===== src/rtl/load_store_unit_pkg.sv =====
// Shared types for the load/store unit, its data bus and the load extender.
package Types;

  typedef enum logic [1:0] {
    BYTE = 2'b00,
    HALF = 2'b01,
    WORD = 2'b10
  } DataAccess;

  typedef logic [31:0] Data;

  typedef enum logic [1:0] {
    IDLE   = 2'b00,
    ACCESS = 2'b01,
    DONE   = 2'b10
  } LsuState;

  // BYTE accesses can never be misaligned.
  function automatic logic is_misaligned(input DataAccess access, input logic [1:0] addr_lo);
    return ((access == HALF) && addr_lo[0]) || ((access == WORD) && (addr_lo != 2'b00));
  endfunction

endpackage


===== src/rtl/DataBus.sv =====
// Data memory bus: the master drives the request fields, the slave returns
// combinational read data and writes on the clock edge when we is high.
interface DataBus;
  logic [31:0]     addr;
  Types::DataAccess access;
  logic            we;
  Types::Data      wdata;
  Types::Data      rdata;

  modport master (output addr, output access, output we, output wdata, input rdata);
  modport slave  (input addr, input access, input we, input wdata, output rdata);
endinterface


===== src/rtl/lsu_load_extend.sv =====
// Sign/zero extension of raw load data by access size; purely combinational
// so the writeback stage can reuse it.
module lsu_load_extend
  import Types::*;
(
  input  logic [31:0] raw,
  input  logic [1:0]  access,
  input  logic        unsigned_ext,
  output logic [31:0] result
);

  always_comb begin
    result = raw;
    case (access)
      BYTE:    result = {{24{~unsigned_ext & raw[7]}}, raw[7:0]};
      HALF:    result = {{16{~unsigned_ext & raw[15]}}, raw[15:0]};
      default: result = raw;
    endcase
  end

endmodule


===== src/rtl/load_store_unit.sv =====
// Load/store unit: one request at a time onto DataBus. Define LSU_MISALIGN_EN
// to split misaligned accesses into byte beats; otherwise they fault.
module load_store_unit
  import Types::*;
#(
  parameter int DATA_WIDTH = 32,
  parameter int ADDR_WIDTH = 32
) (
  input  logic                  i_clock,
  input  logic                  i_reset,
  input  logic                  i_req,
  output logic                  o_ready,
  input  logic                  i_we,
  input  logic [ADDR_WIDTH-1:0] i_addr,
  input  logic [1:0]            i_access,
  input  logic                  i_unsigned,
  input  logic [DATA_WIDTH-1:0] i_wdata,
  output logic                  o_valid,
  output logic [DATA_WIDTH-1:0] o_rdata,
  output logic                  o_error,
  DataBus.master                bus
);

  LsuState               state, state_next;
  logic                  accept, misaligned_in, fault_in, split, last_beat;
  logic [1:0]            beat_cnt, last_idx;
  logic                  we_q, unsigned_q;
  logic [ADDR_WIDTH-1:0] addr_q;
  DataAccess             access_q;
  logic [DATA_WIDTH-1:0] wdata_q, asm_q, asm_next, ext_data, rdata_q;

  assign o_ready       = (state == IDLE) || (state == DONE);
  assign accept        = i_req && o_ready;
  assign misaligned_in = is_misaligned(DataAccess'(i_access), i_addr[1:0]);
  assign o_valid       = (state == DONE);
  assign o_rdata       = rdata_q;

`ifdef LSU_MISALIGN_EN
  logic split_q;

  always_ff @(posedge i_clock) begin
    if (accept) split_q <= misaligned_in;
  end

  assign split    = split_q;
  assign fault_in = 1'b0;
  assign o_error  = 1'b0;
`else
  logic error_q;

  always_ff @(posedge i_clock) begin
    if (!i_reset)    error_q <= 1'b0;
    else if (accept) error_q <= misaligned_in;
  end

  assign split    = 1'b0;
  assign fault_in = misaligned_in;
  assign o_error  = error_q;
`endif

  always_comb begin
    last_idx = 2'd0;
    if (split) last_idx = (access_q == HALF) ? 2'd1 : 2'd3;
  end
  assign last_beat = (beat_cnt == last_idx);

  always_ff @(posedge i_clock) begin
    if (!i_reset) state <= IDLE;
    else          state <= state_next;
  end

  always_comb begin
    state_next = state;
    case (state)
      IDLE, DONE: begin
        if (accept) state_next = fault_in ? DONE : ACCESS;
        else        state_next = IDLE;
      end
      ACCESS:  if (last_beat) state_next = DONE;
      default: state_next = IDLE;
    endcase
  end

  always_ff @(posedge i_clock) begin
    if (!i_reset)                            beat_cnt <= 2'd0;
    else if (accept)                         beat_cnt <= 2'd0;
    else if (state == ACCESS && !last_beat)  beat_cnt <= beat_cnt + 2'd1;
  end

  // Request latch and byte assembly; no reset needed, consumed only in ACCESS.
  always_ff @(posedge i_clock) begin
    if (accept) begin
      we_q       <= i_we;
      addr_q     <= i_addr;
      access_q   <= DataAccess'(i_access);
      unsigned_q <= i_unsigned;
      wdata_q    <= i_wdata;
      asm_q      <= '0;
    end else if (state == ACCESS) begin
      asm_q      <= asm_next;
    end
  end

  // Split beats contribute one little-endian byte each; aligned beats the whole word.
  always_comb begin
    asm_next = asm_q;
    if (split) asm_next[{beat_cnt, 3'b000} +: 8] = bus.rdata[7:0];
    else       asm_next = bus.rdata;
  end

  lsu_load_extend u_extend (
    .raw          (asm_next),
    .access       (access_q),
    .unsigned_ext (unsigned_q),
    .result       (ext_data)
  );

  always_ff @(posedge i_clock) begin
    if (!i_reset)                           rdata_q <= '0;
    else if (accept && fault_in)            rdata_q <= '0;
    else if (state == ACCESS && last_beat)  rdata_q <= we_q ? '0 : ext_data;
  end

  always_comb begin
    bus.we     = 1'b0;
    bus.addr   = '0;
    bus.access = WORD;
    bus.wdata  = '0;
    if (state == ACCESS) begin
      bus.we = we_q;
      if (split) begin
        bus.addr   = addr_q + ADDR_WIDTH'(beat_cnt);
        bus.access = BYTE;
        bus.wdata  = {24'b0, wdata_q[{beat_cnt, 3'b000} +: 8]};
      end else begin
        bus.addr   = addr_q;
        bus.access = access_q;
        bus.wdata  = wdata_q;
      end
    end
  end

endmodule


===== src/flat_wrapper.sv =====
// flat-port wrapper written by rule: the top's interface ports become plain ports
module load_store_unit_flat import Types::*;
#(
  parameter int DATA_WIDTH = 32,
  parameter int ADDR_WIDTH = 32
)
  (i_clock, i_reset, i_req, o_ready, i_we, i_addr, i_access, i_unsigned, i_wdata, o_valid, o_rdata, o_error, bus_addr, bus_access, bus_we, bus_wdata, bus_rdata);
  DataBus bus_i ();
  input  logic i_clock;
  input  logic i_reset;
  input  logic i_req;
  output logic o_ready;
  input  logic i_we;
  input  logic [ADDR_WIDTH-1:0] i_addr;
  input  logic [1:0] i_access;
  input  logic i_unsigned;
  input  logic [DATA_WIDTH-1:0] i_wdata;
  output logic o_valid;
  output logic [DATA_WIDTH-1:0] o_rdata;
  output logic o_error;
  output wire logic [$bits(bus_i.addr)-1:0] bus_addr;
  output wire logic [$bits(bus_i.access)-1:0] bus_access;
  output wire logic [$bits(bus_i.we)-1:0] bus_we;
  output wire logic [$bits(bus_i.wdata)-1:0] bus_wdata;
  input wire logic [$bits(bus_i.rdata)-1:0] bus_rdata;
  assign bus_addr = bus_i.addr;
  assign bus_access = bus_i.access;
  assign bus_we = bus_i.we;
  assign bus_wdata = bus_i.wdata;
  assign bus_i.rdata = bus_rdata;
  load_store_unit #(.DATA_WIDTH(DATA_WIDTH), .ADDR_WIDTH(ADDR_WIDTH)) u_core (.i_clock(i_clock), .i_reset(i_reset), .i_req(i_req), .o_ready(o_ready), .i_we(i_we), .i_addr(i_addr), .i_access(i_access), .i_unsigned(i_unsigned), .i_wdata(i_wdata), .o_valid(o_valid), .o_rdata(o_rdata), .o_error(o_error), .bus(bus_i));
endmodule

===== config.mk =====
export PLATFORM = asap7
export DESIGN_NAME = load_store_unit_flat
export DESIGN_NICKNAME = d
export VERILOG_FILES = /design/src/rtl/load_store_unit_pkg.sv /design/src/rtl/DataBus.sv /design/src/rtl/lsu_load_extend.sv /design/src/rtl/load_store_unit.sv /design/src/flat_wrapper.sv
export SDC_FILE = /design/constraint.sdc
export NUM_CORES = 1
export LEC_CHECK = 0
export BUFFER_PORTS_ARGS = -buffer_cell BUFx4_ASAP7_75t_R
export CAP_MARGIN = 5
export CORE_UTILIZATION = 45
export CORNER = TC
export DETAILED_ROUTE_END_ITERATION = 6
export PLACE_DENSITY = 0.72
export RECOVER_POWER = 25
export SETUP_SLACK_MARGIN = 5.0
export SYNTH_ARGS = -nofsm -noshare
export SYNTH_HDL_FRONTEND = slang
export SYNTH_SLANG_ARGS = --single-unit
export TNS_END_PERCENT = 100

===== constraint.sdc =====
# times in ps, capacitances in fF
create_clock -name i_clock -period 290 [get_ports i_clock]
set_clock_uncertainty 10 [all_clocks]
set_input_delay 29 -clock i_clock [delete_from_list [all_inputs] [get_ports i_clock]]
set_output_delay 29 -clock i_clock [all_outputs]
set_load 3 [all_outputs]

# Yosys cells after proc, flatten, opt, wreduce, memory -nomap -nowiden
# Index checks and enable logic that the tools add are counted.
[op_classes] addsub=1 bitwise_logic=4 n_eq_ne=6 muxes=10 n_reduce_logical=16
[ops] op="2-to-1 mux 32 bit" n=3
[ops] op="one-hot mux 32 bit (2 select lines)" n=1
[ops] op="2-to-1 mux 2 bit" n=4
[ops] op="== test 2 x 1 -> 1 bit, second input constant" n=3
[ops] op="logical AND 1 bit" n=6
[ops] op="zero test 2 bit" n=3
[ops] op="OR reduction 2 bit" n=3
[ops] op="== test 2 bit, second input constant" n=2
[ops] op="one-hot mux 2 bit (2 select lines)" n=1
[ops] op="adder 2 x 1 -> 2 bit, second input constant" n=1
[ops] op="bitwise AND 1 bit" n=2
[ops] op="logical OR 1 bit" n=2
[ops] op="inequality test 2 x 1 -> 1 bit, second input constant" n=1
[ops] op="inverter 1 bit" n=2
[ops] op="nonzero test 2 bit" n=1
[ops] op="zero test 1 bit" n=1
[ops] op="2-to-1 mux 1 bit" n=1
[totals] register_bits=105 word_cells=46 input_bits=103

# Logic depth before layout (Yosys ltp)
# Gate-level depths: netlist of run 1.
[depth] depth_word=6 depth_mapped=8 ltp_nobuf=4

# Hierarchy
# Synthesis of run 1 repeated with hierarchy kept, for this count alone.
[hier_totals] cells_unflattened=545 area_unflattened_um2=69.168
[by_module_without_submodules] mod="load_store_unit" area_per_inst_um2=64.531 instances=1 cells_each=501
[by_module_without_submodules] mod="lsu_load_extend" area_per_inst_um2=4.636 instances=1 cells_each=44

# Least setup slack after synthesis of run 1
# No wires, ideal clock.
[synth_timing] path_type="flip-flop to output port" startpoint="reg u_core.state[0]" endpoint="out bus_addr[0]" path_slack_ps=14.5 arrival_ps=236.5 stages_incl_launch_ff=7 path_cell_list="DFFHQNx1 -> BUFx6f -> INVx3 -> NAND2x1 -> BUFx2 -> BUFx2 -> NOR2x1"
[synth_via] elab_chain_cells=2
[synth_rtl] item="start: declaration" line="load_store_unit.sv:24" source="LsuState state, state_next;"
[synth_rtl] item="start signal: assignment" line="load_store_unit.sv:69" source="else state <= state_next;"
[synth_rtl] item="== test 2 x 1 -> 1 bit" line="load_store_unit.sv:129" source="if (state == ACCESS) begin"
[synth_rtl] item="2-to-1 mux 32 bit" line="load_store_unit.sv:129"
[synth_rtl] item="end: declaration" line="flat_wrapper.sv:21" source="output wire logic [$bits(bus_i.addr)-1:0] bus_addr;"
# No other way between the ends.

# Worst setup path in the final report of run 1
[layout_timing] startpoint="reg u_core.state[0]" endpoint="reg u_core.error_q (netlist: u_core.o_error)"
[layout_via] elab_chain_cells=3 word_cells_on_any_way=4 cone_classes="1 x eq/ne; 3 x reduce/logical"
[layout_rtl] item="== test 2 bit / zero test 2 bit (equally long branches)" line="load_store_unit.sv:32" source="assign o_ready = (state == IDLE) || (state == DONE);"
[layout_rtl] item="logical OR 1 bit *" line="load_store_unit.sv:32"
[layout_rtl] item="logical AND 1 bit *" line="load_store_unit.sv:33" source="assign accept = i_req && o_ready;"
[layout_rtl] item="end signal: assignment" line="load_store_unit.sv:53" source="else if (accept) error_q <= misaligned_in;"
[layout_rtl] item="end: declaration" line="load_store_unit.sv:49" source="logic error_q;"
# Mark *: on every way between the ends. The rest lies on a longest branch, timed or not.
# A chain may end at the register's enable or synchronous reset.

==> summary.txt, run 1 <==
Logic synthesis
  – Synthesized cell area: 66.8 um2
  – Synth cell types: 25
  – Synth Net Count: 609
  – Area contributors post-synth: DFFHQNx1 46%, NOR2x1 19%, AO21x1 9.6%
  – Top-area cell type share of the netlist area: 45.8%
  – Yosys Warn Count: 1
  – Post-Syn Instances: 506
  – Dominant cell type by area after synthesis: DFFHQNx1
  – Sequential share of the synthesized area: 45.8%
  – Synthesized flop and latch total: 105
  – Avg Inst Size Synth: 0.132 um2

Detailed routing
  – Initial DRC Count: 125
  – Drt total wl: 1790 um
  – Post-route ant nets: 0
  – DRC errors left: 0
  – Routed WL per cell: 1.82 um
  – Pre-antenna DRT Iters: 4
  – Drt via density: 6.02
  – Vias: 5926

Finish
  – Final-stage net count: 995
  – Synth-to-layout area growth: 66.8%
  – Cell area after layout: 111 um2
  – Share of cells above drive strength 1: 57.2%
  – Finished Core Util: 77.2%
  – Non-Filler Instances: 985
  – Layout fillers: 647
  – Ant diodes: 0

Clock tree
  – H-Tree Depth: 3
  – CTS max path bufs: 2
  – Latest clock arrival within the worst-skew pair: 66 ps
  – CTS sink cnt: 105
  – Clock Pin Slew Worst Setup and Hold Paths: 27 ps
  – Total CTS buffers: 9
  – CTS root buf: BUFx4
  – CTS tree: built

Placement
  – Placed cell area: 88.2 um2
  – DP Cell Count: 774
  – Post-detail-place hpwl: 1110 um
  – PortBufs: 204
  – Gp weighted congestion: 0.601

Global route
  – Total global routing overflow: 0
  – M2 GRT Util: 21.8%
  – GRT Overall Usage: 10.7%
  – Vias in the first global route: 5901
  – Global-route wire length before repair: 2750 um
  – Routing usage on M4: 4.91%
  – Grt peak-use layer: M2
  – GR Layer Usage M3: 21.5%
  – Largest net degree at the start of global routing: 128

Timing
  – Max-slew violations: 0
  – Fin. Hold Viols: 0
  – Final Setup Violations: 45
  – Worst Tran Pin Value: 212 ps
  – Final worst slack: -11.4 ps
  – Final min period: 301 ps
  – Rel. slew slack: 33.7%
  – Hold slack: 5.06 ps
  – Fmax: 3320 MHz
  – Fin crit share: 104%
  – RSZ-0062 raised after global routing: yes

Power and ir drop
  – Leak: 119 nW
  – Pwr dens: 9560 mW/mm2
  – Switching Power: 0.311 mW
  – Internal: 0.755 mW
  – Clock power share: 22.5%
  – Sequential power share: 49.6%
  – VDD IR max: 3.30 mV
  – Final total power: 1.07 mW
  – Logic pwr share: 27.9%
  – Sw frac: 29.2%

Setup path
  – Worst r2r src: u_core.state[0]
  – Arrival @ worst endpoint: 355 ps
  – Crit Path Category: register to register
  – WP data required: 344 ps
  – CP endpoint kind: register
  – Maximum fanout along the worst path: 127
  – Critical Path Start Type: register
  – Worst setup startpoint: u_core.state[0]

Run status
  – Failing checks: negative setup slack
  – Outcome: finished with violations

Floorplanning
  – Die Area: 201 um2
  – Starting Density: 46.3%
  – Die W: 14.2 um
  – Die Span Y: 14.2 um
  – # rows: 44
  – I/O pin count: 205
  – Core Box Area: 144 um2

Job
  – Max Cap Violations: 0

Worst hold path
  – Hold Path Class: input port to register
  – Hold path startpoint: i_reset
[sequential cells by signal (all words and copies together), names as in the netlist]
| signal | flops |
|---|---|
| u_core.access_q | 2 |
| u_core.addr_q | 32 |
| u_core.beat_cnt | 2 |
| u_core.o_error | 1 |
| u_core.o_rdata | 32 |
| u_core.state | 2 |
| u_core.unsigned_q | 1 |
| u_core.wdata_q | 32 |
| u_core.we_q | 1 |
[layout by cell type (no fill, tap or decap), drive strengths merged]
cell and n:
AND2 14, AND4 5, OA211 2, OA21 21
NOR2 145, AND3 14, BUF 425, INV 42
OR3 4, AO221 1, AO21 73, OR4 1
OAI21 1, NOR3 1, AOI221 16, DFFHQN 105
AOI21 1, XOR2 1, NAND2 25
[cell type report]
cell class              count  area [um2]  area share [%]
clock buffers              15        1.66            1.49
repair buffers            410        40.9            36.7
flip-flops and latches    105        30.6            27.5
well taps                  88        2.57            2.30
inverters                  41        1.84            1.65
clock inverters             1      0.0729          0.0654
multi-input cells         325        33.8            30.3
[synth_stat cells (all sizes together)]
cell type	number
NOR3	1
XOR2	1
AO221	1
AND3	14
OR3	4
AO21	73
AOI21	1
NAND2	25
AND4	5
OR4	1
OA211	2
AND2	14
AOI221	16
OAI21	1
INV	41
OA21	21
NOR2	145
DFFHQN	105
BUF	35
[critical path: stages, from the launching register on]
cell and delay (ps):
DFFHQNx1 64, BUFx3 32, AND2x4 24, BUFx10 39, OA211x2 71
[power groups by stage]
stage                     registers [mW]  clock network, mW  logic, mW
after floorplan                    0.531                  0      0.149
after global placement             0.538                  0      0.218
after detailed placement           0.537                  0      0.220
after CTS                          0.524              0.241      0.284
after global routing               0.531              0.255      0.309
final                              0.529              0.239      0.298
[metal layers]
layer | wire length [um] | part of all wire (%)
M3 | 864 | 48
M5 | 111 | 6.2
M4 | 192 | 11
M6 | 0 | 0
M2 | 627 | 35
M7 | 0 | 0
[worst paths after layout]
kind                   endpoint  depth (start not counted)  slack [ps]
min             u_core.state[0]                          4           5
max reg2reg      u_core.o_error                          4         -11
max              u_core.o_error                          4         -11
min reg2reg  u_core.o_rdata[19]                          1          51
[logic make-up (layout without fill, tap and decap cells)]
family	count (synthesis)	in the layout	synth area share [%]
AOI/OAI and AO/OA	115	115	18.6
DFF	105	105	45.8
buffers and inverters	76	467	7.57
xor gates and xnor gates	1	1	0.240
and+or+nand+nor	209	209	27.8
[stage by stage]
step / setup WS (ps) / TNS [ps]
CTS: -4.08 / -68.5
finish: -11.4 / -121
floorplan: 14.5 / 0
detailed placement: 35.6 / 0
global route: -17.6 / -774
global placement: 41.1 / 0
[what timing repair did]
item | CTS | global route
cloned | 6 | 1
setup buffers | 8 | 4
pin swaps | 1 | 0
resized for setup | 166 | 32
setup endpoints to repair | 65 | 66
endpoints found under the hold margin | 97 | 16
hold buffers | 162 | 16
Note: power is estimated with default switching activity, not from simulation.
==> run 2: changes to the inputs <==
SKIP_LAST_GASP = 1   (was not set)
==> summary.txt, run 2 (synthesis gave the netlist of run 1 again) <==
Timing
  – RSZ-0062 raised after global routing: yes
  – Final Setup Violations: 40
  – Fin. Hold Viols: 0
  – Rel. slew slack: 34.0%
  – Final worst slack: -9.52 ps
  – Setup TNS: -160 ps
  – Max-slew violations: 0
  – Fin crit share: 103%
  – Fmax: 3340 MHz
  – Final min period: 300 ps
  – Worst Tran Pin Value: 211 ps

Floorplanning
  – I/O pin count: 205
  – # rows: 44
  – Starting Density: 46.3%
  – Die W: 14.2 um
  – Core Box Area: 144 um2
  – Die Area: 201 um2
  – Die Span Y: 14.2 um

Global route
  – M2 GRT Util: 21.4%
  – GR Layer Usage M3: 20.7%
  – Grt peak-use layer: M2
  – Routing usage on M4: 4.85%
  – Vias in the first global route: 5831
  – Largest net degree at the start of global routing: 128
  – Global-route wire length before repair: 2700 um
  – GRT Overall Usage: 10.5%
  – Total global routing overflow: 0

Clock tree
  – Clock Pin Slew Worst Setup and Hold Paths: 27 ps
  – Total CTS buffers: 9
  – Latest clock arrival within the worst-skew pair: 66 ps
  – CTS sink cnt: 105
  – CTS root buf: BUFx4
  – CTS max path bufs: 2
  – CTS tree: built
  – H-Tree Depth: 3

Setup path
  – Critical Path Start Type: register
  – Worst path bufs/invs: 4
  – CP endpoint kind: primary output
  – Crit. path cell count: 6
  – Worst-path cell chain: INVx3 -> NAND2x2 -> BUFx6f -> BUFx12f -> NOR2x1 -> BUFx6f
  – Crit-path max cell delay: 65 ps
  – Maximum fanout along the worst path: 7
  – Crit Path Category: register to primary output
  – WP data required: 251 ps
  – Slowest CP cell: DFFHQNx1
  – Cell family with most CP delay: buffers and inverters
  – Arrival @ worst endpoint: 261 ps
  – R2R cell count: 5
  – Crit path top cell by count: BUFx6f

Finish
  – Most frequent cells in the layout: 181 x BUFx2, 157 x BUFx4, 109 x NOR2x1
  – Final-stage net count: 995
  – Commonest non-fill, non-tap cell in the layout: BUFx2
  – Layout fillers: 661
  – Synth-to-layout area growth: 65.5%
  – Ant diodes: 0
  – Cell area after layout: 111 um2
  – Share of cells above drive strength 1: 56.2%

Power and ir drop
  – Final total power: 1.06 mW
  – VDD IR max: 3.18 mV
  – Leak: 117 nW
  – Pwr dens: 9580 mW/mm2

Detailed routing
  – Pre-antenna DRT Iters: 4
  – Routed WL per cell: 1.79 um
  – Initial DRC Count: 108
  – Drt total wl: 1760 um
  – Drt via density: 6.00
  – Vias: 5906
  – DRC errors left: 0
  – Post-route ant nets: 0

Placement
  – PortBufs: 204
  – Post-detail-place hpwl: 1110 um
  – Placed cell area: 88.2 um2
  – Gp weighted congestion: 0.601

Run status
  – Failing checks: negative setup slack
  – Outcome: finished with violations

Worst hold path
  – WHS Path Cells: 4
  – Hold Path Class: input port to register

Job
  – Max Cap Violations: 0
==> run 2: cell types whose count changed in the layout (fill, tap and decap cells not counted) <==
cell     change
BUFx12f      -2
BUFx4f       +4
BUFx6f       -3
NOR2x1       +9
BUFx4        +1
NOR2x2       -9
==> run 2: layer usage <==
layer / wire length (um) / vias to the layer above
M1: - / 2399
M2: 630 / 3021
M3: 836 / 373
M4: 192 / 113
M5: 104 / 0
M6: 0 / 0
M7: 0 / -
==> run 2: per-stage QoR <==
| stage | setup WS, ps | utilization [%] | std cells | hold WS [ps] |
|---|---|---|---|---|
| global placement | 41.1 | 61.1 | 774 | 50.2 |
| floorplan | 14.5 | - | 506 | 21.1 |
| global route | -18.0 | 76.6 | 985 | 2.41 |
| detailed placement | 35.6 | 61.1 | 774 | 50.4 |
| finish | -9.52 | 76.6 | 985 | 5.13 |
| CTS | -4.08 | 74.3 | 966 | -7.05 |
==> run 2: cell type report <==
cell class,count,area (um2),area share (%)
Clock buffer,15,1.66,1.50
Clock inverter,1,0.0729,0.0659
Inverter,41,1.84,1.66
Multi-Input combinational cell,325,33.3,30.1
Sequential cell,105,30.6,27.7
Tap cell,88,2.57,2.32
Timing Repair Buffer,410,40.5,36.6
==> run 2: final timing paths <==
check	to	startpoint	slack, ps
setup / recovery	bus_addr[26]	u_core.state[0]	-10
hold / removal	u_core.state[0]	i_reset	5
setup reg to reg	u_core.wdata_q[30]	u_core.state[0]	4
hold reg to reg	u_core.o_rdata[19]	u_core.o_rdata[19]	51
==> run 2: worst register-to-register path: stages, from the launching register on <==
cell	delay, ps
DFFHQNx1	65
BUFx3	27
AND2x4	21
BUFx10	37
NOR2x1	92
AO21x1	30
==> run 2: where the power goes <==
group | switching (mW) | leakage (nW) | internal [mW]
registers | 0.0453 | 23.8 | 0.482
logic | 0.125 | 91.3 | 0.168
clock network | 0.135 | 2.11 | 0.103
==> run 2: what timing repair did <==
action / CTS / global route
hold buffers: 162 / 16
hold endpoints to repair: 97 / 16
setup endpoints to repair: 65 / 66
cloned: 6 / 1
pin swaps: 1 / 1
gates resized for setup: 132 / 49
setup buffers: 8 / 3
